[src/rtl/pcie_rx_q.sv]
// ---------------------------------------------------------------------------
// pcie_rx_q
//
// Single-clock receive queue for the DMA engine's PCIe completion/request
// path. Inbound TLP words are written into a DEPTH-entry circular buffer and
// handed to one downstream consumer through a registered valid/grant output
// stage. Total capacity is DEPTH+1 words: DEPTH in the array plus one in the
// output register.
//
// Parameters:
//   WIDTH        data word width in bits
//   DEPTH        array entries (power of two, >= 4)
//   AFULL_THRESH almost_full asserts when array occupancy >= this value
//
// Ports:
//   clk          sole clock
//   rst_n        asynchronous active-low reset
//   enq_en       write strobe from the PCIe RX side
//   enq_data     word to write
//   enq_rdy      buffer can accept a word this cycle
//   almost_full  array occupancy >= AFULL_THRESH
//   rsp_v        rsp_data holds a valid word
//   rsp_data     head word, registered
//   rsp_grant    consumer takes rsp_data this cycle
//   count        words held: array occupancy plus rsp_v
//   ovf          sticky: enq_en was seen while enq_rdy was low
//   hwm          peak count (only when PCIE_RX_Q_STATS_EN is defined)
//
// Build option:
//   PCIE_RX_Q_STATS_EN  adds the hwm port and its peak-tracking register.
// ---------------------------------------------------------------------------
module pcie_rx_q #(
  parameter int WIDTH        = 32,
  parameter int DEPTH        = 32,
  parameter int AFULL_THRESH = DEPTH - 4
) (
  input  logic                     clk,
  input  logic                     rst_n,
  input  logic                     enq_en,
  input  logic [WIDTH-1:0]         enq_data,
  output logic                     enq_rdy,
  output logic                     almost_full,
  output logic                     rsp_v,
  output logic [WIDTH-1:0]         rsp_data,
  input  logic                     rsp_grant,
  output logic [$clog2(DEPTH):0]   count,
  output logic                     ovf
`ifdef PCIE_RX_Q_STATS_EN
  ,
  output logic [$clog2(DEPTH):0]   hwm
`endif
);

  localparam int AW = $clog2(DEPTH);
  localparam int PW = AW + 1;

  // Pointers carry an extra wrap bit so full and empty are distinguishable.
  logic [PW-1:0]    wr_ptr_q, wr_ptr_d;
  logic [PW-1:0]    rd_ptr_q, rd_ptr_d;
  logic             rsp_v_q, rsp_v_d;
  logic [WIDTH-1:0] rsp_data_q, rsp_data_d;
  logic             ovf_q, ovf_d;
  logic             rst_done_q;
  logic [WIDTH-1:0] mem_q [DEPTH];

  logic [PW-1:0]    occ_s;
  logic             empty_s;
  logic             full_s;
  logic             rdy_s;
  logic             wr_en_s;
  logic             load_s;

  // Occupancy and full/empty decode from the registered pointers only, so
  // enq_rdy never depends combinationally on rsp_grant.
  always_comb begin
    occ_s   = wr_ptr_q - rd_ptr_q;
    empty_s = (wr_ptr_q == rd_ptr_q);
    full_s  = (wr_ptr_q[AW-1:0] == rd_ptr_q[AW-1:0]) &&
              (wr_ptr_q[AW] != rd_ptr_q[AW]);
    rdy_s   = ~full_s & rst_done_q;
    wr_en_s = enq_en & rdy_s;
    // The output stage refills when it is empty or being drained this cycle.
    load_s  = ~empty_s & (~rsp_v_q | rsp_grant);
  end

  // Next-state for pointers, output stage and overflow flag.
  always_comb begin
    wr_ptr_d   = wr_ptr_q;
    rd_ptr_d   = rd_ptr_q;
    rsp_v_d    = rsp_v_q;
    rsp_data_d = rsp_data_q;
    ovf_d      = ovf_q;

    if (wr_en_s) begin
      wr_ptr_d = wr_ptr_q + {{AW{1'b0}}, 1'b1};
    end else begin
      wr_ptr_d = wr_ptr_q;
    end

    if (load_s) begin
      rsp_data_d = mem_q[rd_ptr_q[AW-1:0]];
      rsp_v_d    = 1'b1;
      rd_ptr_d   = rd_ptr_q + {{AW{1'b0}}, 1'b1};
    end else if (rsp_grant && rsp_v_q) begin
      // Last word taken with nothing behind it; data is left as-is.
      rsp_v_d = 1'b0;
    end else begin
      rsp_v_d = rsp_v_q;
    end

    if (enq_en && !rdy_s) begin
      ovf_d = 1'b1;
    end else begin
      ovf_d = ovf_q;
    end
  end

  // State registers; reset discards all queued contents at once.
  always_ff @(posedge clk or negedge rst_n) begin
    if (!rst_n) begin
      wr_ptr_q   <= {PW{1'b0}};
      rd_ptr_q   <= {PW{1'b0}};
      rsp_v_q    <= 1'b0;
      rsp_data_q <= {WIDTH{1'b0}};
      ovf_q      <= 1'b0;
      rst_done_q <= 1'b0;
    end else begin
      wr_ptr_q   <= wr_ptr_d;
      rd_ptr_q   <= rd_ptr_d;
      rsp_v_q    <= rsp_v_d;
      rsp_data_q <= rsp_data_d;
      ovf_q      <= ovf_d;
      rst_done_q <= 1'b1;
    end
  end

  // Storage array; contents beyond the pointers are don't-care, so no reset.
  always_ff @(posedge clk) begin
    if (wr_en_s) begin
      mem_q[wr_ptr_q[AW-1:0]] <= enq_data;
    end
  end

`ifdef PCIE_RX_Q_STATS_EN
  logic [PW-1:0] hwm_q, hwm_d;

  // Peak-count tracker.
  always_comb begin
    hwm_d = hwm_q;
    if (count > hwm_q) begin
      hwm_d = count;
    end else begin
      hwm_d = hwm_q;
    end
  end

  // Peak-count register, cleared only by reset.
  always_ff @(posedge clk or negedge rst_n) begin
    if (!rst_n) begin
      hwm_q <= {PW{1'b0}};
    end else begin
      hwm_q <= hwm_d;
    end
  end

  assign hwm = hwm_q;
`endif

  assign enq_rdy     = rdy_s;
  assign almost_full = rst_done_q & (occ_s >= PW'(AFULL_THRESH));
  assign rsp_v       = rsp_v_q;
  assign rsp_data    = rsp_data_q;
  assign count       = occ_s + {{AW{1'b0}}, rsp_v_q};
  assign ovf         = ovf_q;

endmodule

[config.mk]
export PLATFORM = asap7
export DESIGN_NAME = pcie_rx_q
export DESIGN_NICKNAME = d
export VERILOG_FILES = /design/src/rtl/pcie_rx_q.sv
export SDC_FILE = /design/constraint.sdc
export NUM_CORES = 1
export LEC_CHECK = 0
export BUFFER_PORTS_ARGS = -buffer_cell BUFx2_ASAP7_75t_R
export CORE_MARGIN = 1
export CORE_UTILIZATION = 45
export CORNER = BC
export CTS_CLUSTER_DIAMETER = 50
export DETAILED_ROUTE_END_ITERATION = 6
export HOLD_SLACK_MARGIN = 8.0
export PLACE_DENSITY = 0.71
export SLEW_MARGIN = 10
export SYNTH_ARGS = -nofsm -noshare
export SYNTH_HDL_FRONTEND = slang
export SYNTH_SLANG_ARGS = --single-unit
[constraint.sdc]
# times in ps, capacitances in fF
create_clock -name clk -period 340 [get_ports clk]
set_clock_uncertainty 5 [all_clocks]
set_input_delay 17 -clock clk [delete_from_list [all_inputs] [get_ports clk]]
set_output_delay 17 -clock clk [all_outputs]
set_load 1 [all_outputs]
# Word-level counts from Yosys, hierarchy flattened
# Memory sizes are Yosys's and may differ from the RTL's. A register that Yosys moved wholly into a read port is not among the register bits.
# Cells that the tools add are included.
# word_totals
reg_bits	15
mem_bits_rw	1024
output_inout_bits	42
elab_cells	32
memories	1
# op_classes
n_addsub	4
order_cmp	1
eq_ne	3
mux	4
bitwise	8
n_reduce_logical	6
# mem_list
name	words	width	read_ports	rd_clocked_by_memory_dff	write_ports	line	source
mem_q	32	32	1	1	1	64	logic [WIDTH-1:0] mem_q [DEPTH];
# ops
op	count
adder 6 x 1 -> 6 bit, second input constant	2
adder 6 x 1 -> 6 bit	1
equality test 6 bit	1
>= comparator 6 x 5 -> 1 bit, second input constant	1
subtractor 6 bit	1
equality test 5 bit	1
AND 1 bit	4
2-to-1 mux 1 bit	4
logical AND 1 bit	3
inverter 1 bit	3
zero test 1 bit	2
nonzero test 2 bit	1
!= test 1 bit	1
bitwise OR 1 bit	1

# Depth between registers and ports, before layout
# Gate-level depths: netlist of the first run.
# depth
word_depth	7
depth_mapped	13
depth_no_buf	8

# Least setup slack after synthesis of the first run
# Ideal clock, no wire load.
# synth_timing
kind	reg-to-output
startpoint	register rd_ptr_q[0]
endpoint	output count[5]
t_arrival_ps	310.0
setup_slack_ps	8.0
stages_incl_launch_ff	14
n_path_buf	5
path_cell_list	DFFASRHQNx1 > BUFx3 > INVx1 > BUFx2 > BUFx2 > BUFx2 > BUFx2 > AND2x2 > FAx1 > INVx1 > OR3x1 > OR2x2 > OR3x1 > XOR2x2
# synth_via
elab_chain_cells	2
# synth_lines
element	line	source
start, declared	59	logic [PW-1:0] rd_ptr_q, rd_ptr_d;
start signal, assigned	122	rd_ptr_q <= {PW{1'b0}};
start signal, assigned	129	rd_ptr_q <= rd_ptr_d;
subtractor 6 bit	76	occ_s = wr_ptr_q - rd_ptr_q;
adder 6 x 1 -> 6 bit	173	assign count = occ_s + {{AW{1'b0}}, rsp_v_q};
end, declared	46	output logic [$clog2(DEPTH):0] count,
# Every way passes these cells.

# Worst setup path after layout of the first run
# layout_timing
startpoint	register rd_ptr_q[0]
endpoint	register rsp_data_q[16], in the netlist rsp_data[16] (read register of mem_q)
# layout_via
elab_chain_cells	3
# layout_lines
element	line	source
equality test 6 bit	77	empty_s = (wr_ptr_q == rd_ptr_q);
inverter 1 bit	83	load_s = ~empty_s & (~rsp_v_q | rsp_grant);
AND 1 bit	83	
end, declared	61	logic [WIDTH-1:0] rsp_data_q, rsp_data_d;
# Several ways; a longest one is shown, not always the timed one.
# A chain may end at the register's enable or synchronous reset.

==> results of run 1 <==
-- metrics by stage --
step	total power, mW	util [%]	TNS [ps]	cell area, um2
finish	25.6	47.5	-18.2	764
global route	26.3	47.5	-2.48	764
CTS	25.5	47.5	0	763
detailed placement	21.9	45.1	0	724
global placement	21.8	45.1	0	724
floorplan	20.5	-	0	733
-- power by group through the flow --
stage	clock network [mW]	logic (mW)	registers [mW]
2_1_floorplan	0	9.88	10.6
3_3_place_gp	0	11.0	10.8
3_5_place_dp	0	11.1	10.8
4_1_cts	3.51	11.4	10.6
5_1_grt	3.63	11.9	10.7
6_report	3.51	11.5	10.6
-- sequential cells by signal, indices dropped and copies added, names as in the netlist --
| register | cells |
|---|---|
| wr_ptr_q | 6 |
| rst_done_q | 1 |
| rsp_data | 32 |
| rsp_v | 1 |
| ovf | 1 |
| mem_q | 1024 |
| rd_ptr_q | 6 |
-- cell families after synthesis --
kind of cell / synth area share (%)
XOR/XNOR: 0.535
other: 0.00598
flip-flops: 43.3
AO/OA/AOI/OAI: 25.3
AND/OR/NAND/NOR: 22.1
adder cells (fa/ha/maj): 0.0638
buffers and inverters: 8.72
-- cell usage after synthesis, types with 13 or more instances --
| library cell | instances |
|---|---|
| AND3x1 | 56 |
| OR5x1 | 27 |
| OAI21x1 | 109 |
| OR2x2 | 62 |
| XNOR2x2 | 13 |
| DFFASRHQNx1 | 47 |
| BUFx6f | 28 |
| BUFx4f | 21 |
| DFFHQNx1 | 1024 |
| OA211x2 | 364 |
| AND2x2 | 150 |
| INVx1 | 407 |
| BUFx2 | 396 |
| OR4x1 | 28 |
| NAND2x1 | 955 |
| AO221x1 | 39 |
| AO21x1 | 580 |
| NOR2x1 | 451 |
| OR3x1 | 90 |
| OA21x2 | 613 |
| AOI21x1 | 23 |
| BUFx3 | 83 |
-- routing by layer --
layer	GRT usage [%]	part of all wire [%]
M2	27.9	37
M3	23.9	49
M4	2.03	12
M5	1.28	1.5
M6	0	0.063
M7	0	0
-- worst max-delay path by stage --
stage                 from            to  cells past startpoint
2_1_floorplan  rd_ptr_q[0]      count[5]                     13
3_3_place_gp   rd_ptr_q[2]  rsp_data[11]                      6
3_5_place_dp   rd_ptr_q[2]  rsp_data[11]                      6
4_1_cts        rd_ptr_q[0]      count[5]                      9
5_1_grt        rd_ptr_q[1]      count[5]                      8
6_report       rd_ptr_q[0]  rsp_data[16]                      9
-- worst max-delay path: stages, from the launching register on --
cell and delay, ps:
DFFASRHQNx1 50, BUFx3 23, BUFx6f 17, BUFx6f 38, AND2x2 38, AO21x1 18, AO221x1 23, AOI21x1 13
OR5x1 19, AO31x2 15
-- timing repair --
action | 4_1_cts | 5_1_grt
hold endpoints to repair | 1114 | 0
setup endpoints to repair | 4 | 5
resized for setup | 23 | 4
hold buffers | 173 | 0
cloned | 3 | 0
setup buffers | 21 | 5
pin swaps | 11 | 6
-- final cells by class --
cell class / instances / area [um2]
timing repair buffer: 450 / 41.4
fill: 7575 / 844
clock inverter: 21 / 2.55
clock buffer: 76 / 20.7
tap: 371 / 10.8
multi-input combinational: 3633 / 352
sequential: 1071 / 316
inverter: 409 / 18.0
tie: 48 / 2.10
==> metrics.cfg, run 1 <==
[critical_path]
ff2ff_path_depth=9
start_kind=flop
path_class=reg2reg
crit_required_ps=403
timing.rr.end=rsp_data[16]
end_kind=flop
rrSetupSlack_ps=-7
path_max_fanout=62
arrival_ps=409
r2r-start=rd_ptr_q[0]

[timing]
maxSlewViolCount=0
final.period_utilization_pct=102
relSlewSlack_pct=46.4
setup_ws_ps=-6.58
hold_viol=0
max_freq_ghz=2.89
max_slew.worst_pin.slew_ps=172
fin_crit_ps=347
hold_ws_ps=16.0
finalSetupViolCount=4
rsz0062_at_grt=yes

[logic_synthesis]
synth_top_area_share_pct=40.8
syn_avg_cell_area_um2=0.129
yosys.area.top_type=DFFHQNx1
ys_seq_area_share_pct=43.3
async_flop_share_pct=4.39
netlist_instances=5654
synth_ff_type=DFFHQNx1
synth.distinct_cells=40
ys_top_cells_by_area=DFFHQNx1, NAND2x1, OA21x2
ys.warnings.count=1
ys_seq_elements=1071
syn-cell-area_um2=731

[drt]
vias=49900
m3WireLength_um=8680
vias_per_cell=8.20
route.detailed.drc=0
m4_length_um=2040
detail_route.wl_per_cell_um=2.89
wl_m2_um=6550
antenna_left=0
dr.pass1.iters=4
drtIter0Drc=1041
routed_wirelength_um=17600

[cells_and_area]
final_cells=6079
area_growth_pct=4.48
antenna_cells=0
nets=5703
drive_gt1_share_pct=31.9
mostFrequentLayoutCell=DFFHQNx1
layout_common_cells=DFFHQNx1, NAND2x1, OA21x2, AO21x1, NOR2x1

[die]
die_area_um2=1790
core_um2=1610
die_w_um=42.3
initial_core_util_pct=45.5
io_pins=78
dieHeight_um=42.3
core.rowCount=148

[status]
violations=setup timing
status=complete, but fails checks

[pwr]
combPwrFrac_pct=44.9
vdd_drop_max_v=0.0116
swShare_pct=33.5
clockPowerShare_pct=13.7
leakage_nw=490
internal_power_mw=17.0
p_per_area_nw_per_um2=33500
p_seq_share_pct=41.4
power_switching_mw=8.58

[global_route]
grt_max_degree=94
grt.total_usage_pct=11.4
grt_pass1_vias=42600
overflow=0
grt_pass1_wl_um=25600

[clocking]
cts-root-buf=BUFx8
insertion_delay_ps=89
clockBufferDepth=3
cts_tree=done
clkTransAtPathRegs_ps=16
htreeDepth=2
cts.sinks=1071
numCtsBuffers=53

[min_path]
hold_path.class=in2reg
hold_end=mem_q[19][11]
hp-start=enq_data[11]
holdPathStages=5

[placed_design]
dp_hpwl_um=10700
io_buffers=77
place_ws_ps=31.1
gp_congestion=0.579
placedCellCount=5780

[flow_run]
max_cap_violations=0

No activity file was read; power rests on OpenSTA's default activity.
==> inputs of run 2 (changes only) <==
--- a/config.mk
+++ b/config.mk
@@ -7,12 +7,11 @@
 export LEC_CHECK = 0
 export BUFFER_PORTS_ARGS = -buffer_cell BUFx2_ASAP7_75t_R
 export CORE_MARGIN = 1
-export CORE_UTILIZATION = 45
+export CORE_UTILIZATION = 40
 export CORNER = BC
 export CTS_CLUSTER_DIAMETER = 50
 export DETAILED_ROUTE_END_ITERATION = 6
 export HOLD_SLACK_MARGIN = 8.0
-export PLACE_DENSITY = 0.71
 export SLEW_MARGIN = 10
 export SYNTH_ARGS = -nofsm -noshare
 export SYNTH_HDL_FRONTEND = slang
==> run 2 against run 1 <==
Against the previous run: the flow now finishes without violations; clock-buffer cell count is 3 higher; routed wire length grew 6.2%; fmax grew 2.2%; critical endpoint is now count[5]; highest routed layer is now M5.
==> metrics.cfg, run 2 (synthesis gave the netlist of run 1 again) <==
[timing]
hold_viol=0  ; unchanged
fin_crit_ps=339  ; -7.40 ps
rsz0062_at_grt=yes
max_slew.worst_pin.slew_ps=179  ; +7.24 ps
finalSetupViolCount=0  ; -4
maxSlewViolCount=0  ; unchanged
setup_ws_ps=0.817  ; +7.40 ps
final.period_utilization_pct=99.8  ; -2.2 points
max_freq_ghz=2.95  ; +2.2%
relSlewSlack_pct=44.1  ; -2.3 points

[placed_design]
placed_area_um2=726  ; +0.29%
io_buffers=77  ; unchanged
place_ws_ps=14.9  ; -16.1 ps
dp_hpwl_um=11600  ; +8.3%
gp_congestion=0.572  ; -1.2%

[critical_path]
cp_slowest_cell=DFFASRHQNx1
ff2ff_path_depth=11  ; +2
arrival_ps=317  ; -92 ps
cp_slowest_stage_delay_ps=50  ; about the same
path_cells=INVx3 -> AND2x4 -> FAx1 -> INVx1 -> OR3x1 -> OR2x2 -> OR3x1 -> XOR2x2 -> BUFx3
worst-path-buf-inv=3  ; unchanged
end_kind=primary output
rrSetupSlack_ps=2  ; +8 ps
r2r-start=rd_ptr_q[1]
crit_required_ps=318  ; -85 ps
crit_top_cell=OR3x1
crit_family=simple AND/OR/NAND/NOR gates
timing.rr.end=mem_q[23][12]
path_class=reg2out
start_kind=flop
path_max_fanout=3  ; -95%

[clocking]
cts_tree=done
clkTransAtPathRegs_ps=16  ; about the same
numCtsBuffers=56  ; +5.7%
cts-root-buf=BUFx16f
htreeDepth=2  ; unchanged
cts.sinks=1071  ; unchanged
insertion_delay_ps=81  ; -8 ps
clockBufferDepth=3  ; unchanged

[drt]
routed_wirelength_um=18600  ; +6.2%
vias=50200  ; +0.74%
route.detailed.drc=0  ; unchanged
antenna_left=0  ; unchanged
vias_per_cell=8.22  ; +0.20%
dr.pass1.iters=6  ; +2
detail_route.wl_per_cell_um=3.05  ; +5.6%
drtIter0Drc=1096  ; +5.3%

[flow_run]
max_cap_violations=0  ; unchanged

[die]
core.rowCount=158  ; +6.8%
die_area_um2=2000  ; +12%
io_pins=78  ; unchanged
die_w_um=44.7  ; +5.8%
dieHeight_um=44.7  ; +5.8%
initial_core_util_pct=40.1  ; -5.4 points
core_um2=1820  ; +13%

[global_route]
grt.total_usage_pct=10.7  ; -0.65 points
overflow=0  ; unchanged
grt_max_degree=77  ; -18%
grt_pass1_wl_um=26500  ; +3.6%
grt_pass1_vias=41600  ; -2.3%

[cells_and_area]
largest_register_ffs=1024  ; unchanged
antenna_cells=0  ; unchanged
nets=5705  ; +0.035%
fin_util_pct=42.5  ; -5.0 points
layout_common_cells=DFFHQNx1, NAND2x1, OA21x2, AO21x1, NOR2x1
mostFrequentLayoutCell=DFFHQNx1
area_growth_pct=5.90
drive_gt1_share_pct=32.1  ; +0.11 points
fillers=8640  ; +14%
fin_area_um2=774  ; +1.4%

[min_path]
hold_end=mem_q[23][19]
holdPathStages=4  ; -1
hold_path.class=in2reg
hp-start=enq_data[19]

[pwr]
leakage_nw=500  ; +2.0%
vdd_drop_max_v=0.0115  ; -0.75%
p_per_area_nw_per_um2=34400  ; +2.6%

[status]
status=complete, no violations

==> run 2: cell count changes in the layout (fill, tap and decap cells not counted), sizes merged <==
cell / delta
BUF: +2
CKINVDC: +1
INV: +5
==> run 2: worst min-delay path, delay by kind of cell <==
kind	cells	cell delay [ps]
compound gates	1	28
buf+inv	3	64
==> run 2: repair_timing <==
| item | 4_1_cts | 5_1_grt |
|---|---|---|
| setup endpoints to repair | 6 | 265 |
| gates cloned | 4 | 2 |
| gates resized for setup | 35 | 15 |
| endpoints found under the hold margin | 1101 | 0 |
| hold buffers | 147 | 0 |
| pin swaps | 10 | 11 |
| setup buffers | 20 | 11 |
==> run 2: worst max-delay path by stage <==
stage,from,endpoint,slack (ps),depth (start not counted)
floorplan,rd_ptr_q[0],count[5],8,13
global placement,rd_ptr_q[0],rsp_data[3],15,7
detailed placement,rd_ptr_q[1],rsp_data[31],15,8
CTS,rd_ptr_q[1],count[5],-6,9
global route,rd_ptr_q[1],count[5],-12,9
finish,rd_ptr_q[0],count[5],0.8,9
==> run 2: layer usage <==
metal / wire (um) / vias to the layer above / GRT usage [%] / share of wire (%)
M1: - / 18600 / - / -
M2: 7860 / 28700 / 27.4 / 42
M3: 8980 / 2653 / 21.9 / 48
M4: 1520 / 202 / 1.54 / 8.2
M5: 267 / 0 / 1.25 / 1.4
M6: 0 / 0 / 0 / 0
M7: 0 / - / 0 / 0
==> run 2: per-stage QoR <==
stage	TNS [ps]	std cells	hold WS, ps	power (mW)
floorplan	0	5701	-4.90	20.5
global placement	0	5823	28.9	22.0
detailed placement	0	5823	29.3	22.0
CTS	-7.23	6099	8.53	26.6
global route	-15.4	6112	11.9	27.4
finish	0	6112	17.4	26.6
==> run 2: layout make-up <==
| type | count | area, um2 | share of cell area (%) |
|---|---|---|---|
| Clock buffer | 79 | 28.4 | 3.67 |
| Clock inverter | 27 | 3.38 | 0.437 |
| Inverter | 409 | 18.1 | 2.34 |
| Multi-Input combinational cell | 3633 | 352 | 45.5 |
| Sequential cell | 1071 | 316 | 40.9 |
| Tap cell | 396 | 11.5 | 1.49 |
| Tie cell | 48 | 2.10 | 0.271 |
| Timing Repair Buffer | 449 | 42.2 | 5.45 |
==> run 2: power by group <==
part           switching [mW]  leakage [nW]  internal (mW)
sequential               1.69           147           8.90
clock                    1.82          31.3           2.57
combinational            5.25           321           6.41
==> inputs of run 3 (changes only) <==
==> constraint.sdc (replaced) <==
# times in ps, capacitances in fF
create_clock -name clk -period 420 [get_ports clk]
set_clock_uncertainty 5 [all_clocks]
set_input_delay 21 -clock clk [delete_from_list [all_inputs] [get_ports clk]]
set_output_delay 21 -clock clk [all_outputs]
set_load 1 [all_outputs]
==> run 3 against run 2 <==
Against the previous run: first-iteration DRC count shrank 7.2%; critical path depth shrank 2; critical path type is now reg2reg; core utilization fell by 0.51 points; largest cell class unchanged; routed wire length down 1.0%; setup slack better by 16 ps; sequential power is 19% lower; non-clock buffer count shrank 75; register-to-register slack gained 15 ps; clock power fell by 19%; largest power group unchanged; critical endpoint is now rsp_data[14].
==> metrics.cfg, run 3 (synthesis gave the netlist of run 1 again) <==
[die]
die_w_um=44.7  ; unchanged
dieHeight_um=44.7  ; unchanged
die_area_um2=2000  ; unchanged
core_um2=1820  ; unchanged
core.rowCount=158  ; unchanged
io_pins=78  ; unchanged
initial_core_util_pct=40.1  ; unchanged

[clocking]
clockBufferDepth=3  ; unchanged
insertion_delay_ps=78  ; -2 ps
clkTransAtPathRegs_ps=15  ; about the same
cts-root-buf=BUFx16f
htreeDepth=2  ; unchanged
cts.sinks=1071  ; unchanged
numCtsBuffers=56  ; unchanged
cts_tree=done

[critical_path]
ff2ff_path_depth=7  ; -4
r2r-start=rd_ptr_q[0]
path_class=reg2reg
crit_end=rsp_data[14]
worst-path-buf-inv=3  ; unchanged
end_kind=flop
crit_top_cell=BUFx24
start_kind=flop
path_max_fanout=121  ; +118
rrSetupSlack_ps=17  ; +15 ps
crit_required_ps=482  ; +164 ps
timing.rr.end=rsp_data[14]
cp_slowest_cell=OA211x2
arrival_ps=465  ; +148 ps
worstSetupPathDepth=7  ; -2
crit_family=compound AO/OA/AOI/OAI gates
crit_start=rd_ptr_q[0]
cp_slowest_stage_delay_ps=90  ; +39 ps
path_cells=INVx3 -> BUFx24 -> BUFx24 -> OA211x2 -> OA21x2 -> OR4x1 -> AO22x1

[timing]
maxSlewViolCount=0  ; unchanged
max_freq_ghz=2.48
relSlewSlack_pct=3.74  ; -40 points
final.period_utilization_pct=96.0
finalSetupViolCount=0  ; unchanged
fin_crit_ps=403
hold_viol=0  ; unchanged
max_slew.worst_pin.slew_ps=308  ; +129 ps
rsz0062_at_grt=no
setup_tns_ps=0  ; unchanged

[cells_and_area]
drive_gt1_share_pct=31.0  ; -1.0 points
fin_util_pct=42.0  ; -0.51 points
nets=5630  ; -1.3%
largest_register_ffs=1024  ; unchanged
fillers=8772  ; +1.5%
register_area_um2=316  ; unchanged
layout_common_cells=DFFHQNx1, NAND2x1, OA21x2, AO21x1, NOR2x1
area_growth_pct=4.62
mostFrequentLayoutCell=DFFHQNx1
multi_input_area_um2=352  ; -0.11%
antenna_cells=0  ; unchanged

[global_route]
grt_pass1_vias=41900  ; +0.59%
overflow=0  ; unchanged
grt_max_degree=208  ; +170%
grt_pass1_wl_um=26400  ; -0.29%
grt.total_usage_pct=10.7  ; -0.043 points

[drt]
drtIter0Drc=1017  ; -7.2%
routed_wirelength_um=18400  ; -1.0%
detail_route.wl_per_cell_um=3.06  ; +0.25%
route.detailed.drc=0  ; unchanged
dr.pass1.iters=5  ; -1
vias=49600  ; -1.3%
vias_per_cell=8.21  ; about the same
antenna_left=0  ; unchanged

[placed_design]
io_buffers=77  ; unchanged
dp_hpwl_um=10900  ; -5.8%
gp_congestion=0.597  ; +4.4%

[flow_run]
max_cap_violations=0  ; unchanged

[pwr]
p_per_area_nw_per_um2=27900  ; -19%
leakage_nw=491  ; -1.8%
vdd_drop_max_v=0.0101  ; -12%

[min_path]
hold_path.class=in2reg

[status]
status=complete, no violations

-- run 3: cell count changes in the layout (fill, tap and decap cells not counted), sizes merged --
cell	delta
CKINVDC	-2
INV	-12
BUF	-64
-- run 3: metal layers --
| metal | global-route usage (%) | up-vias | wire length [um] | part of all wire [%] |
|---|---|---|---|---|
| M1 | - | 18500 | - | - |
| M2 | 26.7 | 28500 | 7720 | 42 |
| M6 | 0 | 2 | 0 | 0 |
| M7 | 0.0524 | - | 10 | 0.054 |
| M3 | 22.0 | 2394 | 8950 | 49 |
| M4 | 1.89 | 185 | 1510 | 8.2 |
| M5 | 1.17 | 2 | 252 | 1.4 |
-- run 3: what timing repair did --
| item | in CTS | in global routing |
|---|---|---|
| hold buffers | 150 | 0 |
| endpoints found under the setup margin | 3 | 0 |
| gates resized for setup | 1 | 0 |
| endpoints found under the hold margin | 1095 | 0 |
| setup buffers | 2 | 0 |
-- run 3: metrics by stage --
step                setup slack, ps  area [um2]  std cells  power, mW  hold WS (ps)
floorplan                      84.0         733       5701       16.6        -0.903
global placement               51.1         722       5778       17.7          28.9
detailed placement             45.8         722       5778       17.7          29.2
CTS                            6.65         764       6033       21.3          8.06
global route                   1.81         765       6034       21.9          11.7
finish                         16.6         765       6034       21.3          17.2
-- run 3: worst register-to-register path, stage delays in order, from the launching register on --
cell and delay [ps]:
DFFASRHQNx1 52, INVx3 28, BUFx24 34, BUFx24 23, OA211x2 186, OA21x2 19, OR4x1 27, AO22x1 20
-- run 3: worst min-delay path by stage --
stage,start,endpoint,slack [ps],cells past startpoint
final,enq_data[25],mem_q[14][25],17,4
after global placement,mem_q[13][28],mem_q[13][28],29,1
after global routing,enq_data[25],mem_q[14][25],12,4
after floorplan,rst_n,ovf,-0.9,0
after detailed placement,mem_q[13][28],mem_q[13][28],29,1
after CTS,enq_data[25],mem_q[14][25],8,4
-- run 3: cell type report --
cell class	instances	area share, %
repair buffers	374	4.39
flip-flops and latches	1071	41.4
multi-input cells	3633	46.0
clock buffers	90	3.91
clock inverters	13	0.206
inverters	409	2.35
tie cells	48	0.275
well taps	396	1.51
-- run 3: power breakdown --
| part | switching (mW) | total [mW] | internal, mW |
|---|---|---|---|
| sequential | 1.37 | 8.58 | 7.20 |
| clock | 1.42 | 3.56 | 2.13 |
| combinational | 4.10 | 9.19 | 5.09 |
